==> config.mk <==
export PLATFORM = asap7
export DESIGN_NAME = uart_rx_ctrl
export DESIGN_NICKNAME = d
export VERILOG_FILES = /design/src/rtl/uart_rx_ctrl.sv
export SDC_FILE = /design/constraint.sdc
export NUM_CORES = 1
export LEC_CHECK = 0
export BUFFER_PORTS_ARGS = -buffer_cell BUFx2_ASAP7_75t_R
export CAP_MARGIN = 30
export CORE_ASPECT_RATIO = 0.75
export CORE_UTILIZATION = 55
export CORNER = TC
export DETAILED_ROUTE_END_ITERATION = 8
export HOLD_SLACK_MARGIN = 8.0
export PLACE_DENSITY_LB_ADDON = 0.3
export SLEW_MARGIN = 20
export SYNTH_ARGS = -nofsm -noshare
export SYNTH_HDL_FRONTEND = slang
export SYNTH_SLANG_ARGS = --single-unit
==> constraint.sdc <==
# times in ps, capacitances in fF
create_clock -name clk_i -period 310 [get_ports clk_i]
set_input_delay 62 -clock clk_i [delete_from_list [all_inputs] [get_ports clk_i]]
set_output_delay 62 -clock clk_i [all_outputs]
set_load 0.5 [all_outputs]
==> src/rtl/uart_rx_ctrl.sv <==
// UART receive controller: enable sequencing, frame-boundary config apply, show-ahead RX FIFO, error stats, irq.
// Optional macro UART_RX_CTRL_PERR_DROP_EN: parity-error frames are counted but never written to the FIFO.
module uart_rx_ctrl #(
  parameter int unsigned MAX_DATA_WIDTH = 8,
  parameter int unsigned CONF_WIDTH     = 5,
  parameter int unsigned FIFO_DEPTH     = 4,
  parameter int unsigned PERR_CNT_WIDTH = 8,
  parameter int unsigned STOP_TIMEOUT   = 255,
  parameter int unsigned IRQ_THRESHOLD  = 1
) (
  input  logic                          clk_i,
  input  logic                          rst_i,
  input  logic                          enable_i,
  input  logic                          cfg_wr_i,
  input  logic [CONF_WIDTH-1:0]         cfg_data_i,
  input  logic                          rx_done_i,
  input  logic                          parity_error_i,
  input  logic [MAX_DATA_WIDTH-1:0]     rx_data_i,
  output logic                          rx_en_o,
  output logic [CONF_WIDTH-1:0]         rx_conf_o,
  input  logic                          rd_en_i,
  output logic [MAX_DATA_WIDTH-1:0]     rd_data_o,
  output logic                          rd_valid_o,
  output logic [$clog2(FIFO_DEPTH):0]   fifo_level_o,
  output logic                          overrun_o,
  output logic [PERR_CNT_WIDTH-1:0]     perr_count_o,
  input  logic                          clear_i,
  output logic                          irq_o
);

  localparam int unsigned PTR_W = $clog2(FIFO_DEPTH);
  localparam int unsigned LVL_W = PTR_W + 1;
  localparam int unsigned TO_W  = (STOP_TIMEOUT > 1) ? $clog2(STOP_TIMEOUT + 1) : 1;

  typedef enum logic [1:0] {ST_OFF, ST_RUN, ST_STOPPING} state_e;

  state_e                       state_q, state_d;
  logic                         rx_done_q, rx_done_d;
  logic                         rx_en_q, rx_en_d;
  logic [CONF_WIDTH-1:0]        rx_conf_q, rx_conf_d;
  logic [CONF_WIDTH-1:0]        pend_q, pend_d;
  logic [TO_W-1:0]              tmo_q, tmo_d;
  logic [MAX_DATA_WIDTH-1:0]    mem_q [FIFO_DEPTH];
  logic [MAX_DATA_WIDTH-1:0]    mem_d [FIFO_DEPTH];
  logic [PTR_W-1:0]             wr_ptr_q, wr_ptr_d;
  logic [PTR_W-1:0]             rd_ptr_q, rd_ptr_d;
  logic [LVL_W-1:0]             level_q, level_d;
  logic [MAX_DATA_WIDTH-1:0]    rd_data_q, rd_data_d;
  logic                         rd_valid_q, rd_valid_d;
  logic                         overrun_q, overrun_d;
  logic [PERR_CNT_WIDTH-1:0]    perr_q, perr_d;
  logic                         irq_q, irq_d;

  logic active, frame_evt, perr_evt, push_req, push, pop, full, ovf_evt;

  always_comb begin
    state_d    = state_q;
    rx_done_d  = rx_done_i;
    tmo_d      = tmo_q;
    pend_d     = pend_q;
    rx_conf_d  = rx_conf_q;
    mem_d      = mem_q;
    wr_ptr_d   = wr_ptr_q;
    rd_ptr_d   = rd_ptr_q;
    level_d    = level_q;
    overrun_d  = overrun_q;
    perr_d     = perr_q;

    active    = (state_q != ST_OFF);
    frame_evt = rx_done_i & ~rx_done_q & active;
    perr_evt  = frame_evt & parity_error_i;

    // Enable sequencing: a stop request waits for a frame boundary or the timeout
    case (state_q)
      ST_OFF: if (enable_i) state_d = ST_RUN;
      ST_RUN: begin
        if (!enable_i) begin
          state_d = ST_STOPPING;
          tmo_d   = TO_W'(STOP_TIMEOUT);
        end
      end
      ST_STOPPING: begin
        if (enable_i) begin
          state_d = ST_RUN;
        end else if (frame_evt || (tmo_q <= TO_W'(1))) begin
          state_d = ST_OFF;
          tmo_d   = '0;
        end else begin
          tmo_d = tmo_q - TO_W'(1);
        end
      end
      default: state_d = ST_OFF;
    endcase
    rx_en_d = (state_d != ST_OFF);

    if (cfg_wr_i) pend_d = cfg_data_i;
    if (!active)        rx_conf_d = pend_q;
    else if (frame_evt) rx_conf_d = cfg_wr_i ? cfg_data_i : pend_q;

`ifdef UART_RX_CTRL_PERR_DROP_EN
    push_req = frame_evt & ~parity_error_i;
`else
    push_req = frame_evt;
`endif
    full    = (level_q == LVL_W'(FIFO_DEPTH));
    pop     = rd_en_i & rd_valid_q;
    push    = push_req & (~full | pop);
    ovf_evt = push_req & full & ~pop;

    if (push) begin
      mem_d[wr_ptr_q] = rx_data_i;
      wr_ptr_d        = wr_ptr_q + PTR_W'(1);
    end
    if (pop) rd_ptr_d = rd_ptr_q + PTR_W'(1);
    if (push && !pop)      level_d = level_q + LVL_W'(1);
    else if (!push && pop) level_d = level_q - LVL_W'(1);
    rd_valid_d = (level_d != '0);
    // Head lookup uses the post-write image so a push into an empty FIFO shows immediately
    rd_data_d  = mem_d[rd_ptr_d];

    if (clear_i) begin
      overrun_d = ovf_evt;
      perr_d    = perr_evt ? PERR_CNT_WIDTH'(1) : '0;
    end else begin
      overrun_d = overrun_q | ovf_evt;
      if (perr_evt && (perr_q != '1)) perr_d = perr_q + PERR_CNT_WIDTH'(1);
    end

    irq_d = (level_q >= LVL_W'(IRQ_THRESHOLD)) | overrun_q | (perr_q != '0);
  end

  always_ff @(posedge clk_i) begin
    if (rst_i) begin
      state_q    <= ST_OFF;
      rx_done_q  <= 1'b0;
      rx_en_q    <= 1'b0;
      rx_conf_q  <= '0;
      pend_q     <= '0;
      tmo_q      <= '0;
      for (int unsigned i = 0; i < FIFO_DEPTH; i++) mem_q[i] <= '0;
      wr_ptr_q   <= '0;
      rd_ptr_q   <= '0;
      level_q    <= '0;
      rd_data_q  <= '0;
      rd_valid_q <= 1'b0;
      overrun_q  <= 1'b0;
      perr_q     <= '0;
      irq_q      <= 1'b0;
    end else begin
      state_q    <= state_d;
      rx_done_q  <= rx_done_d;
      rx_en_q    <= rx_en_d;
      rx_conf_q  <= rx_conf_d;
      pend_q     <= pend_d;
      tmo_q      <= tmo_d;
      mem_q      <= mem_d;
      wr_ptr_q   <= wr_ptr_d;
      rd_ptr_q   <= rd_ptr_d;
      level_q    <= level_d;
      rd_data_q  <= rd_data_d;
      rd_valid_q <= rd_valid_d;
      overrun_q  <= overrun_d;
      perr_q     <= perr_d;
      irq_q      <= irq_d;
    end
  end

  assign rx_en_o      = rx_en_q;
  assign rx_conf_o    = rx_conf_q;
  assign rd_data_o    = rd_data_q;
  assign rd_valid_o   = rd_valid_q;
  assign fifo_level_o = level_q;
  assign overrun_o    = overrun_q;
  assign perr_count_o = perr_q;
  assign irq_o        = irq_q;

endmodule
# Word-level counts from Yosys, hierarchy flattened
# Index checks and enable logic that the tools add are counted.
[classes]
addsub = 6
magnitude_cmp = 5
eq_ne = 7
muxes = 26
n_bitwise = 16
reduce_logical = 15
[op_table]
columns = ["cell", "n"]
rows = [
  ["8-bit 2-to-1 mux", 8],
  ["32-bit bitwise mux", 1],
  ["32-bit 2-to-1 mux", 1],
  ["8-bit binary-select mux with 2-bit select", 1],
  ["8-bit demux with 2-bit select", 1],
  ["8-bit case mux with 2 select lines", 1],
  ["5-bit 2-to-1 mux", 3],
  ["2-bit 2-to-1 mux", 5],
  ["8-bit by 1-bit adder with 8-bit output, second input constant", 1],
  ["8-bit by 1-bit less-or-equal comparator with 1-bit output, second input constant", 1],
  ["8-bit != test, second input constant", 1],
  ["2-bit nonzero test", 4],
  ["8-bit nonzero test", 1],
  ["8-bit by 1-bit subtractor with 8-bit output, second input constant", 1],
  ["1-bit AND", 7],
  ["3-bit >= comparator, second input constant", 2],
  ["3-bit 2-to-1 mux", 2],
  ["2-bit NOT with 3-bit output", 2],
  ["2-bit case mux with 3 select lines", 1],
  ["2-bit by 1-bit adder with 2-bit output, second input constant", 2],
  ["1-bit logical AND", 4],
  ["2-bit != test, second input constant", 2],
  ["1-bit OR", 4],
  ["3-bit by 1-bit adder with 3-bit output, second input constant", 1],
  ["other kinds (14)", 18],
]
[totals]
ff_bits = 80
output_inout_bits = 28
word_cells = 93

# Longest topological paths before layout
# Gate-level depths: netlist of run 1.
[logic_depth]
word_depth = 10
mapped_depth = 9
depth_no_buf = 6

# Worst setup path after synthesis of run 1
# Ideal clock, no wire load.
[synth_path]
path_kind = "register to register"
startpoint = "register state_q[1]"
endpoint = "register rd_data_q[3] (netlist: rd_data_o[3])"
setup_ps = 20.1
t_arrival_ps = 266.8
required_time_ps = 289.9
setup_slack_ps = 23.1
path_stages_with_launch = 9
period_less_slack_ps = 286.9
path_cell_list = "DFFHQNx1 BUFx6f NAND2x2 AND2x2 AND4x1 BUFx3 BUFx3 AO21x1 OA211x2"
[synth_via]
elab_chain_len = 7
[synth_rtl]
columns = ["element", "line_no", "rtl"]
rows = [
  ["start: declaration", "37", "state_e state_q, state_d;"],
  ["start signal: assignment", "150", "state_q <= state_d;"],
  ["2-bit nonzero test", "69", "active = (state_q != ST_OFF);"],
  ["1-bit AND", "70", "frame_evt = rx_done_i & ~rx_done_q & active;"],
  ["1-bit AND", "107", "push = push_req & (~full | pop);"],
  ["32-bit 2-to-1 mux", "110", "if (push) begin"],
  ["8-bit binary-select mux with 2-bit select", "119", "rd_data_d = mem_d[rd_ptr_d];"],
  ["8-bit 2-to-1 mux (not written as such) (2 in a row)", "119", ""],
  ["end signal: assignment", "160", "rd_data_q <= rd_data_d;"],
  ["end: declaration", "48", "logic [MAX_DATA_WIDTH-1:0] rd_data_q, rd_data_d;"],
]
# Every way passes these cells. The select of a mux whose other input is x is not followed.
# A chain may end at the register's enable or synchronous reset.

# Worst setup path in the final report of run 1
[layout_path]
startpoint = "register state_q[0]"
endpoint = "register rd_data_q[3] (netlist: rd_data_o[3])"
# Same word-level chain as after synthesis.

==> results of run 1 <==
-- through the flow --
stage	area [um^2]	util, %	cells	total power [W]
2_1_floorplan	56.9	-	445	0.000473
3_3_place_gp	60.9	60.1	542	0.000502
3_5_place_dp	60.9	60.1	542	0.000504
4_1_cts	63.4	62.6	558	0.000755
5_1_grt	63.4	62.6	558	0.000773
6_report	63.4	62.6	558	0.000754
-- state kept, by name, summed over array words and instances, names as in the netlist, 3 cells and up --
signal and count:
fifo_level_o 3, mem_q 32, pend_q 5, perr_count_o 8, rd_data_o 8, rx_conf_o 5
tmo_q 8
-- power groups by stage --
stage                     clock [W]  combinational [W]  sequential, W
after detailed placement          0           0.000146       0.000358
after floorplan                   0           0.000117       0.000356
final                      0.000262           0.000147       0.000344
after global placement            0           0.000145       0.000358
after CTS                  0.000264           0.000147       0.000345
after global routing       0.000274           0.000153       0.000346
-- cell usage after synthesis (all sizes together) --
cell type / number / share of area [%]
INV: 64 / 4.9
NOR2: 25 / 3.8
NOR3: 1 / 0.28
AO211: 1 / 0.41
AOI221: 3 / 1.1
XNOR2: 7 / 2.0
OA21: 15 / 2.7
AO22: 5 / 1.2
DFFHQN: 80 / 41
AND3: 28 / 4.3
OR4: 2 / 0.36
AO32: 9 / 1.8
OR5: 2 / 0.41
AND2: 25 / 3.8
OAI21: 7 / 1.4
AND4: 8 / 1.4
OR3: 14 / 2.2
AO21: 40 / 6.1
XOR2: 1 / 0.28
OA211: 31 / 6.4
BUF: 32 / 5.4
AOI211: 3 / 0.92
OR2: 2 / 0.31
OA222: 5 / 1.5
AND5: 3 / 0.61
NAND2: 28 / 4.5
AOI21: 4 / 0.82
-- layout by cell type (no fill, tap or decap), drive strengths merged, types with 8 or more instances in the layout --
cell type,count
AND2,25
AND3,28
AND4,8
AO21,40
AO32,9
BUF,80
DFFHQN,80
INV,65
NAND2,28
NOR2,25
OA21,15
OA211,31
OR3,14
-- final timing paths --
path                    from      endpoint  slack [ps]
setup / recovery  state_q[0]  rd_data_o[3]           8
hold / removal     rx_done_i     rx_done_q          22
setup reg to reg  state_q[0]  rd_data_o[3]           8
hold reg to reg     mem_q[2]      mem_q[2]          68
-- cell type report --
class | instances | area share, %
inverters | 64 | 4.44
well taps | 64 | 2.94
clock buffers | 15 | 3.84
multi-input cells | 269 | 43.7
clock inverters | 1 | 0.115
repair buffers | 65 | 8.14
flip-flops and latches | 80 | 36.8
-- per-layer routing --
| metal | wire length [um] | vias up | part of all wire (%) | global-route usage (%) |
|---|---|---|---|---|
| M1 | - | 1610 | - | - |
| M2 | 453 | 2076 | 43 | 21.8 |
| M3 | 429 | 282 | 41 | 14.7 |
| M4 | 128 | 37 | 12 | 3.85 |
| M5 | 33 | 2 | 3.2 | 2.26 |
| M6 | 0 | 0 | 0 | 0 |
| M7 | 0 | - | 0 | 0 |
-- cell families (layout without fill, tap and decap cells) --
| group | after synthesis | after routing | share of synthesized area [%] |
|---|---|---|---|
| AO/OA/AOI/OAI | 123 | 123 | 24.4 |
| XOR/XNOR | 8 | 8 | 2.25 |
| buffers and inverters | 96 | 145 | 10.3 |
| flip-flops | 80 | 80 | 41.0 |
| AND/OR/NAND/NOR | 138 | 138 | 22.1 |
-- worst reg2reg max path: cells and delay by family (launching register included) --
kind | cells | stage delay, ps
AND/OR/NAND/NOR | 3 | 124
AO/OA/AOI/OAI | 3 | 103
flip-flops | 1 | 71
==> results.rst, run 1 <==
.. list-table::
   :header-rows: 1

   * - Metric
     - Value
   * - Clock skew after layout
     - between 3 and 4 ps
   * - Sw Pwr
     - approximately 0.00019 W
   * - Highest attainable clock frequency
     - between 3000 and 4000 MHz
   * - Clock power share
     - between 30% and 40%
   * - Switching fraction of total power
     - 25.3%
   * - Maximum vdd drop
     - roughly 3300 uV
   * - Port buffer count
     - 48
   * - Number of max-capacitance violations reported
     - 0
   * - Fraction of the yosys area taken by sequential cells
     - between 40% and 50%
   * - Total DRC errors in the routed layout
     - 0
   * - Clk slew on worst S/H paths
     - around 24 ps
   * - Net count after synthesis
     - 466
   * - Internal power of the cells
     - between 0.0005 and 0.0006 W
   * - Number of distinct library cells after synthesis
     - 32
   * - Chip height
     - between 10 and 15 um
   * - Post-synthesis cell count
     - between 400 and 500
   * - Total via count after detailed routing
     - 4007
   * - Final GP Congestion
     - between 0.5 and 0.6
   * - Power per Cell Area
     - about 12000 mW/mm^2
   * - Number of synthesized register bits
     - 80
   * - Floorplan Core Area
     - 101 um^2
   * - Insertion delay to the later sink of the worst-skew pair
     - roughly 64 ps
   * - Number of routed nets with antenna violations
     - 0
   * - Slowest cell on the critical path
     - DFFHQNx1_ASAP7_75t_R
   * - Worst endpoint data arrival time
     - ~360 ps
   * - Num rows
     - 32
   * - Syn. warnings
     - 1
   * - Placement-stage worst setup slack
     - 6.77 ps
   * - Power share of the combinational group
     - 19.5%
   * - Antenna diode count
     - 0
   * - Aggregate routed wire length
     - about 1000 um
   * - Outcome
     - finished, final reports clean
   * - Initial standard-cell utilization of the core
     - a little under three fifths
   * - Number of levels the H-tree was split into
     - 3
   * - Setup repair after global routing missed its margin
     - false
   * - Post-cts repair resize count
     - 0
   * - Sequential group share of total power
     - 45.7%
   * - Setup TNS
     - 0 ps
   * - Maximum buffer depth of the clock tree
     - 2
   * - Delay of the slowest cell on the worst path
     - around 70 ps
   * - Headroom to the max-slew limit
     - ~70%
   * - Synth Area per Inst
     - between 0.1 and 0.15 um^2
   * - Share of the cycle needed by the critical path after routing
     - 97.3%
   * - CP bufs+invs
     - 0
   * - Combined area of the multi-input logic cells
     - about 28 um^2
   * - Crit-path leading delay family
     - simple AND/OR/NAND/NOR gates
   * - Number of buffers created by CTS
     - 9
   * - Pins Over Slew Limit
     - 0
   * - Worst Path Required
     - 369 ps
   * - Area of the mapped netlist
     - between 50 and 60 um^2
   * - Setup violators final
     - 0
   * - Vias in the first global route
     - 3522
   * - Cell count of the worst reg-to-reg path
     - 6
   * - Post-detail-place hpwl
     - ~780 um
   * - Nature of the critical path endpoint
     - flop
   * - List of cells traversed by the critical path
     - NAND2x2, AND4x1, NAND2x2, OA211x2, AO22x1, OA211x2
   * - 1st-iter DRT viols
     - 92
   * - Width of the chip
     - roughly 14 um
   * - Clock root buffer master
     - BUFx4_ASAP7_75t_R
   * - Total track usage
     - about 8.7%
   * - Pin count of the biggest net entering global routing
     - 26
   * - Routed vias/inst
     - slightly above 7
   * - Top-level I/O count
     - 49
   * - Worst Hold Margin
     - between 20 and 25 ps
   * - Largest fanout of any net on the critical path
     - 9
   * - Detail-routed net length per standard cell
     - roughly 1.9 um
   * - Die area
     - approximately 150 um^2
   * - Sequential standard cell area
     - about 23 um^2
   * - First-pass GRT wire length
     - between 1500 and 2000 um
   * - Iteration count of the initial detailed-routing pass
     - 4
   * - Post-CTS Setup Inserts
     - 0
   * - Number of stages on the worst setup path
     - 6
   * - Type of the setup path with the least slack
     - flop to flop
   * - Global-route congestion overflow total
     - 0
   * - TritonCTS Sinks
     - 80
   * - Area delta synth->final
     - 11.4%
   * - Clock period minus final worst setup slack
     - between 300 and 400 ps
   * - CTS Hold Buffers Added
     - 0
   * - Share of final-layout standard cells stronger than drive strength 1
     - between 30 and 40%
   * - NumNets Final
     - between 500 and 600
   * - Filler Cell Count
     - between 500 and 600
   * - CTS tree
     - done
   * - Tightest Hold Check Type
     - input port to flop
   * - Worst Setup Start Kind
     - flop
   * - Hold path cells
     - 2
   * - Leakage
     - 60.1 nW
   * - Transition time at the pin with the least slew margin
     - around 100 ps
   * - Number of hold-slack violations in the final timing report
     - 0
   * - Setup slack after layout
     - a little over 8 ps
No activity file was read; power rests on OpenSTA's default activity.
==> run 2: changes to the inputs <==
CTS_BUF_LIST = BUFx4_ASAP7_75t_R   (was unset)
PLACE_DENSITY = 0.78   (was unset)
PLACE_DENSITY_LB_ADDON = unset   (was 0.3)
==> run 2 against run 1 <==
Against the previous run:
- worst hold slack worse by 0.096 ps
- sequential cell count unchanged
- first-iteration DRC count down 1.1%
- clock skew up 0.89 ps
- fmax up 2.5%
- sequential power about the same
- power down 12%
- global-route usage down 0.17 points
- sequential share of layout area up 0.47 points
- register-to-register slack better by 7 ps
- critical path depth unchanged
- critical path type unchanged
- largest cell class unchanged
- largest power group unchanged
==> results.rst, run 2 (synthesis gave the netlist of run 1 again) <==
.. list-table::
   :header-rows: 1

   * - Metric
     - Value
   * - Outcome
     - finished, final reports clean
   * - Largest fanout of any net on the critical path
     - 13
   * - Vias in the first global route
     - roughly 3600
   * - CTS Hold Buffers Added
     - 0
   * - Layout Utilization
     - 61.8%
   * - Post-cts repair resize count
     - 0
   * - Leakage
     - between 50 and 60 nW
   * - Setup TNS
     - 0 ps
   * - Share of the cycle needed by the critical path after routing
     - between 90% and 100%
   * - Pins Over Slew Limit
     - 0
   * - Slowest cell on the critical path
     - DFFHQNx1_ASAP7_75t_R
   * - Total DRC errors in the routed layout
     - 0
   * - Length of routed M3 wiring
     - 439 um
   * - Post-CTS Setup Inserts
     - 0
   * - Number of buffers created by CTS
     - 9
   * - Num rows
     - 32
   * - Nature of the critical path endpoint
     - flop
   * - Placed instance count
     - about 540
   * - Power per Cell Area
     - 10600 mW/mm^2
   * - Initial standard-cell utilization of the core
     - between 50% and 60%
   * - Maximum buffer depth of the clock tree
     - 2
   * - Top-level I/O count
     - 49
   * - Total via count after detailed routing
     - between 3000 and 4000
   * - Final non-filler cell total
     - 559
   * - Final GP Congestion
     - between 0.5 and 0.6
   * - Number of routed nets with antenna violations
     - 0
   * - Routed vias/inst
     - approximately 7.1
   * - 1st-iter DRT viols
     - 91
   * - Headroom to the max-slew limit
     - between 60% and 70%
   * - Global-route congestion overflow total
     - 0
   * - Detail-routed net length per standard cell
     - 1.80 um
   * - Type of the setup path with the least slack
     - flop to flop
   * - Clock skew after layout
     - approximately 4.6 ps
   * - M4 WL
     - 101 um
   * - Clk slew on worst S/H paths
     - around 26 ps
   * - Floorplan Core Area
     - 101 um^2
   * - Number of max-capacitance violations reported
     - 0
   * - Sum of routed wire segments on M2
     - between 400 and 500 um
   * - Overall power consumption
     - around 0.00067 W
   * - NumNets Final
     - around 510
   * - Worst Path Required
     - between 300 and 400 ps
   * - First-pass GRT wire length
     - around 1700 um
   * - Most flop-heavy register
     - mem_q
   * - Max FFs per register
     - 32
   * - Insertion delay to the later sink of the worst-skew pair
     - 64 ps
   * - Sequential standard cell area
     - 23.3 um^2
   * - Chip height
     - between 10 and 15 um
   * - Placement-stage worst setup slack
     - between 15 and 20 ps
   * - Die area
     - between 100 and 150 um^2
   * - Delay of the slowest cell on the worst path
     - between 70 and 80 ps
   * - Tightest Hold Check Type
     - input port to flop
   * - Most frequent standard cell in the layout excluding fill and tap cells
     - DFFHQNx1_ASAP7_75t_R
   * - Combined area of the multi-input logic cells
     - between 20 and 30 um^2
   * - Total track usage
     - about 8.6%
   * - Iteration count of the initial detailed-routing pass
     - 4
   * - Area delta synth->final
     - 9.96%
   * - Pin count of the biggest net entering global routing
     - 32
   * - Highest attainable clock frequency
     - 3400 MHz
   * - Most frequent cells in the layout
     - DFFHQNx1_ASAP7_75t_R (80), INVx1_ASAP7_75t_R (63), BUFx2_ASAP7_75t_R (48), AO21x1_ASAP7_75t_R (40), OA211x2_ASAP7_75t_R (31)
   * - Worst endpoint data arrival time
     - approximately 350 ps
   * - Share of final-layout standard cells stronger than drive strength 1
     - roughly a third
   * - Maximum vdd drop
     - between 3000 and 4000 uV
   * - Clock period minus final worst setup slack
     - around 290 ps
   * - Worst Setup Start Kind
     - flop
   * - Antenna diode count
     - 0
   * - Setup violators final
     - 0
   * - TritonCTS Sinks
     - 80
   * - Width of the chip
     - 13.7 um
   * - Setup repair after global routing missed its margin
     - false
   * - Clock root buffer master
     - BUFx4_ASAP7_75t_R
   * - Setup slack after layout
     - 15.6 ps
   * - List of cells traversed by the critical path
     - NAND2x2, AND4x1, NAND2x1, AO21x1, AO22x1, OA211x2
   * - CTS tree
     - done
   * - Number of hold-slack violations in the final timing report
     - 0
   * - Aggregate routed wire length
     - 1010 um
   * - Port buffer count
     - 48
   * - Number of levels the H-tree was split into
     - 3
   * - Transition time at the pin with the least slew margin
     - between 100 and 150 ps
   * - Filler Cell Count
     - between 500 and 600
   * - Post-detail-place hpwl
     - between 700 and 800 um
run 2: cell types whose count changed in the layout (fill, tap and decap cells not counted), sizes merged:
| cell | change |
|---|---|
| BUF | -5 |
| INV | +6 |
run 2: worst max-delay path: cells and delay by family (launching register included):
kind               cells  cell delay, ps
DFF                    1              72
and+or+nand+nor        3             119
AOI/OAI and AO/OA      3              97
run 2: path summary, 6_finish.rpt:
path	from	endpoint	slack, ps	depth (start not counted)
setup / recovery	state_q[0]	rd_data_o[3]	16	6
setup reg to reg	state_q[0]	rd_data_o[3]	16	6
hold / removal	rx_done_i	rx_done_q	22	2
hold reg to reg	mem_q[0]	mem_q[0]	67	2
run 2: per-stage QoR:
| stage | hold WS (ps) | cell area [um^2] |
|---|---|---|
| floorplan | 63.2 | 56.9 |
| global placement | 65.5 | 61.1 |
| detailed placement | 66.1 | 61.1 |
| CTS | 19.5 | 62.6 |
| global route | 16.9 | 62.6 |
| finish | 21.7 | 62.6 |
run 2: layout make-up:
class	count	share of cell area, %
sequential	80	37.3
tap	64	2.98
multi-input combinational	269	44.3
inverter	64	4.50
clock buffer	9	1.47
timing repair buffer	66	8.57
clock inverter	7	0.932
run 2: where the power goes:
group / switching (W) / total (W) / internal, W
Clock: 0.000112 / 0.000175 / 0.0000630
Combinational: 0.0000712 / 0.000147 / 0.0000753
Sequential: 0.0000121 / 0.000344 / 0.000332
Total: 0.000196 / 0.000666 / 0.000471
run 2: routing by layer:
| layer | GRT usage, % | part of all wire (%) | vias up |
|---|---|---|---|
| M3 | 15.7 | 44 | 230 |
| M6 | 0 | 0 | 0 |
| M1 | - | - | 1612 |
| M2 | 20.8 | 43 | 2083 |
| M7 | 0 | 0 | - |
| M4 | 2.71 | 10 | 37 |
| M5 | 2.56 | 3.5 | 0 |
==> run 3: changes to the inputs <==
CELL_PAD_IN_SITES_DETAIL_PLACEMENT = 1   (was unset)
CELL_PAD_IN_SITES_GLOBAL_PLACEMENT = 1   (was unset)
CORE_ASPECT_RATIO = unset   (was 0.75)
CORE_UTILIZATION = 48   (was 55)
PLACE_DENSITY = 0.84   (was 0.78)
==> run 3 against run 2 <==
Against the previous run:
- die area grew 12%
- global-route usage grew 0.32 points
- worst hold slack got worse by 0.74 ps
- non-clock buffer count rose by 3
- critical path type unchanged
==> results.rst, run 3 (synthesis gave the netlist of run 1 again) <==
.. list-table::
   :header-rows: 1

   * - Metric
     - Value
   * - Floorplan Core Area
     - between 100 and 150 um^2
   * - Post-CTS Setup Inserts
     - 0
   * - Register-to-register setup slack
     - approximately 12 ps
   * - Sequential standard cell area
     - 23.3 um^2
   * - Final GP Congestion
     - roughly 0.54
   * - Type of the setup path with the least slack
     - flop to flop
   * - Setup TNS
     - 0 ps
   * - Transition time at the pin with the least slew margin
     - between 100 and 150 ps
   * - Post-detail-place hpwl
     - approximately 850 um
   * - Highest attainable clock frequency
     - 3360 MHz
   * - Share of the cycle needed by the critical path after routing
     - between 90% and 100%
   * - First-pass GRT wire length
     - 1880 um
   * - Maximum buffer depth of the clock tree
     - 2
   * - Most frequent standard cell in the layout excluding fill and tap cells
     - DFFHQNx1_ASAP7_75t_R
   * - Post-cts repair resize count
     - 0
   * - Global-route congestion overflow total
     - 0
   * - NumNets Final
     - a little over 500
   * - Leakage
     - 59.0 nW
   * - Destination of the worst register-to-register timing path
     - rd_data_o[3]
   * - Num rows
     - 40
   * - Worst endpoint data arrival time
     - around 360 ps
   * - Width of the chip
     - approximately 13 um
   * - Headroom to the max-slew limit
     - about 66%
   * - Antenna diode count
     - 0
   * - Chip height
     - around 13 um
   * - Pins Over Slew Limit
     - 0
   * - Insertion delay to the later sink of the worst-skew pair
     - 65 ps
   * - Clock period minus final worst setup slack
     - approximately 300 ps
   * - Top-level I/O count
     - between 40 and 50
   * - Hold path cells
     - 2
   * - Largest fanout of any net on the critical path
     - 8
   * - Number of levels the H-tree was split into
     - 3
   * - Iteration count of the initial detailed-routing pass
     - 3
   * - Origin of the worst min-delay path
     - rx_done_i
   * - Max FFs per register
     - 32
   * - Worst Setup Start Kind
     - flop
   * - CTS Hold Buffers Added
     - 0
   * - Total via count after detailed routing
     - between 3000 and 4000
   * - Outcome
     - finished, final reports clean
   * - Worst Path Required
     - 369 ps
   * - Cell count of the worst reg-to-reg path
     - 6
   * - Routed vias/inst
     - 6.89
   * - Most frequent cells in the layout
     - DFFHQNx1_ASAP7_75t_R (80), INVx1_ASAP7_75t_R (63), BUFx2_ASAP7_75t_R (48), AO21x1_ASAP7_75t_R (40), OA211x2_ASAP7_75t_R (31)
   * - Setup violators final
     - 0
   * - Die area
     - between 150 and 200 um^2
   * - Nature of the critical path endpoint
     - flop
   * - Share of final-layout standard cells stronger than drive strength 1
     - between 30% and 40%
   * - Detail-routed net length per standard cell
     - 2.01 um
   * - Most flop-heavy register
     - mem_q
   * - Clock root buffer master
     - BUFx4_ASAP7_75t_R
   * - Initial standard-cell utilization of the core
     - between 40% and 50%
   * - Filler Cell Count
     - approximately 840
   * - Port buffer count
     - 48
   * - Power per Cell Area
     - between 10000 and 15000 mW/mm^2
   * - Number of hold-slack violations in the final timing report
     - 0
   * - Worst-case hold path end point
     - rx_done_q
   * - Area delta synth->final
     - 11.1%
   * - Total track usage
     - 8.87%
   * - Tightest Hold Check Type
     - input port to flop
   * - Number of max-capacitance violations reported
     - 0
   * - FF-to-FF Start
     - state_q[0]
   * - Layout Utilization
     - 54.0%
   * - 1st-iter DRT viols
     - between 60 and 70
   * - Setup repair after global routing missed its margin
     - false
   * - Pin count of the biggest net entering global routing
     - 18
   * - Aggregate routed wire length
     - 1160 um
   * - Maximum vdd drop
     - ~5000 uV
   * - Number of buffers created by CTS
     - 9
   * - CTS tree
     - done
   * - Vias in the first global route
     - between 4000 and 5000
   * - Clk slew on worst S/H paths
     - about 24 ps
   * - TritonCTS Sinks
     - 80
   * - Combined area of the multi-input logic cells
     - 27.7 um^2
   * - Number of routed nets with antenna violations
     - 0
   * - Clock skew after layout
     - ~4.3 ps
   * - Total DRC errors in the routed layout
     - 0
[run 3: changes by cell type in the layout (fill, tap and decap cells not counted)]
cell	change
BUFx4_ASAP7_75t_R	+3
BUFx6f_ASAP7_75t_R	-1
INVx6_ASAP7_75t_R	-1
INVx5_ASAP7_75t_R	-2
BUFx3_ASAP7_75t_R	+4
[run 3: final cells by class]
type	count	share of cell area [%]
clock buffers	12	1.94
clock inverters	4	0.415
inverters	64	4.45
multi-input cells	269	43.8
flip-flops and latches	80	36.9
well taps	80	3.69
repair buffers	69	8.81
[run 3: per-stage QoR]
step	cells	hold slack [ps]	setup slack (ps)	cell area (um^2)	power (W)
floorplan	445	63.2	23.1	56.9	0.000473
global placement	562	65.7	4.61	61.8	0.000505
detailed placement	562	66.6	2.49	61.8	0.000508
CTS	578	18.8	12.6	63.2	0.000675
global route	578	16.0	6.79	63.2	0.000694
finish	578	20.9	12.1	63.2	0.000672
[run 3: worst max path at each step]
stage | startpoint | to | slack (ps) | cells after the start
CTS | state_q[0] | rd_data_o[6] | 13 | 6
floorplan | state_q[1] | rd_data_o[3] | 23 | 8
global route | state_q[0] | perr_count_o[4] | 7 | 7
detailed placement | rx_done_i | rd_data_o[6] | 2 | 7
global placement | rx_done_i | rd_data_o[3] | 5 | 7
finish | state_q[0] | rd_data_o[3] | 12 | 6
[run 3: layer usage]
layer	routed length (um)	share of wire, %	track usage, %	vias to the layer above
M4	73	6.3	2.67	41
M2	445	38	18.2	2157
M3	596	51	18.8	167
M1	-	-	-	1618
M5	44	3.8	3.50	0
M6	0	0	0	0
M7	0	0	0	-
[run 3: where the power goes]
part | switching [W] | internal, W | total, W
Clock | 0.000104 | 0.0000734 | 0.000177
Sequential | 0.0000123 | 0.000332 | 0.000345
Combinational | 0.0000728 | 0.0000771 | 0.000150
[run 3: worst max-delay path: stages, from the launching register on]
cell,delay [ps]
DFFHQNx1_ASAP7_75t_R,72
NAND2x2_ASAP7_75t_R,26
AND4x1_ASAP7_75t_R,61
NAND2x2_ASAP7_75t_R,29
OA211x2_ASAP7_75t_R,41
AO22x1_ASAP7_75t_R,26
OA211x2_ASAP7_75t_R,36
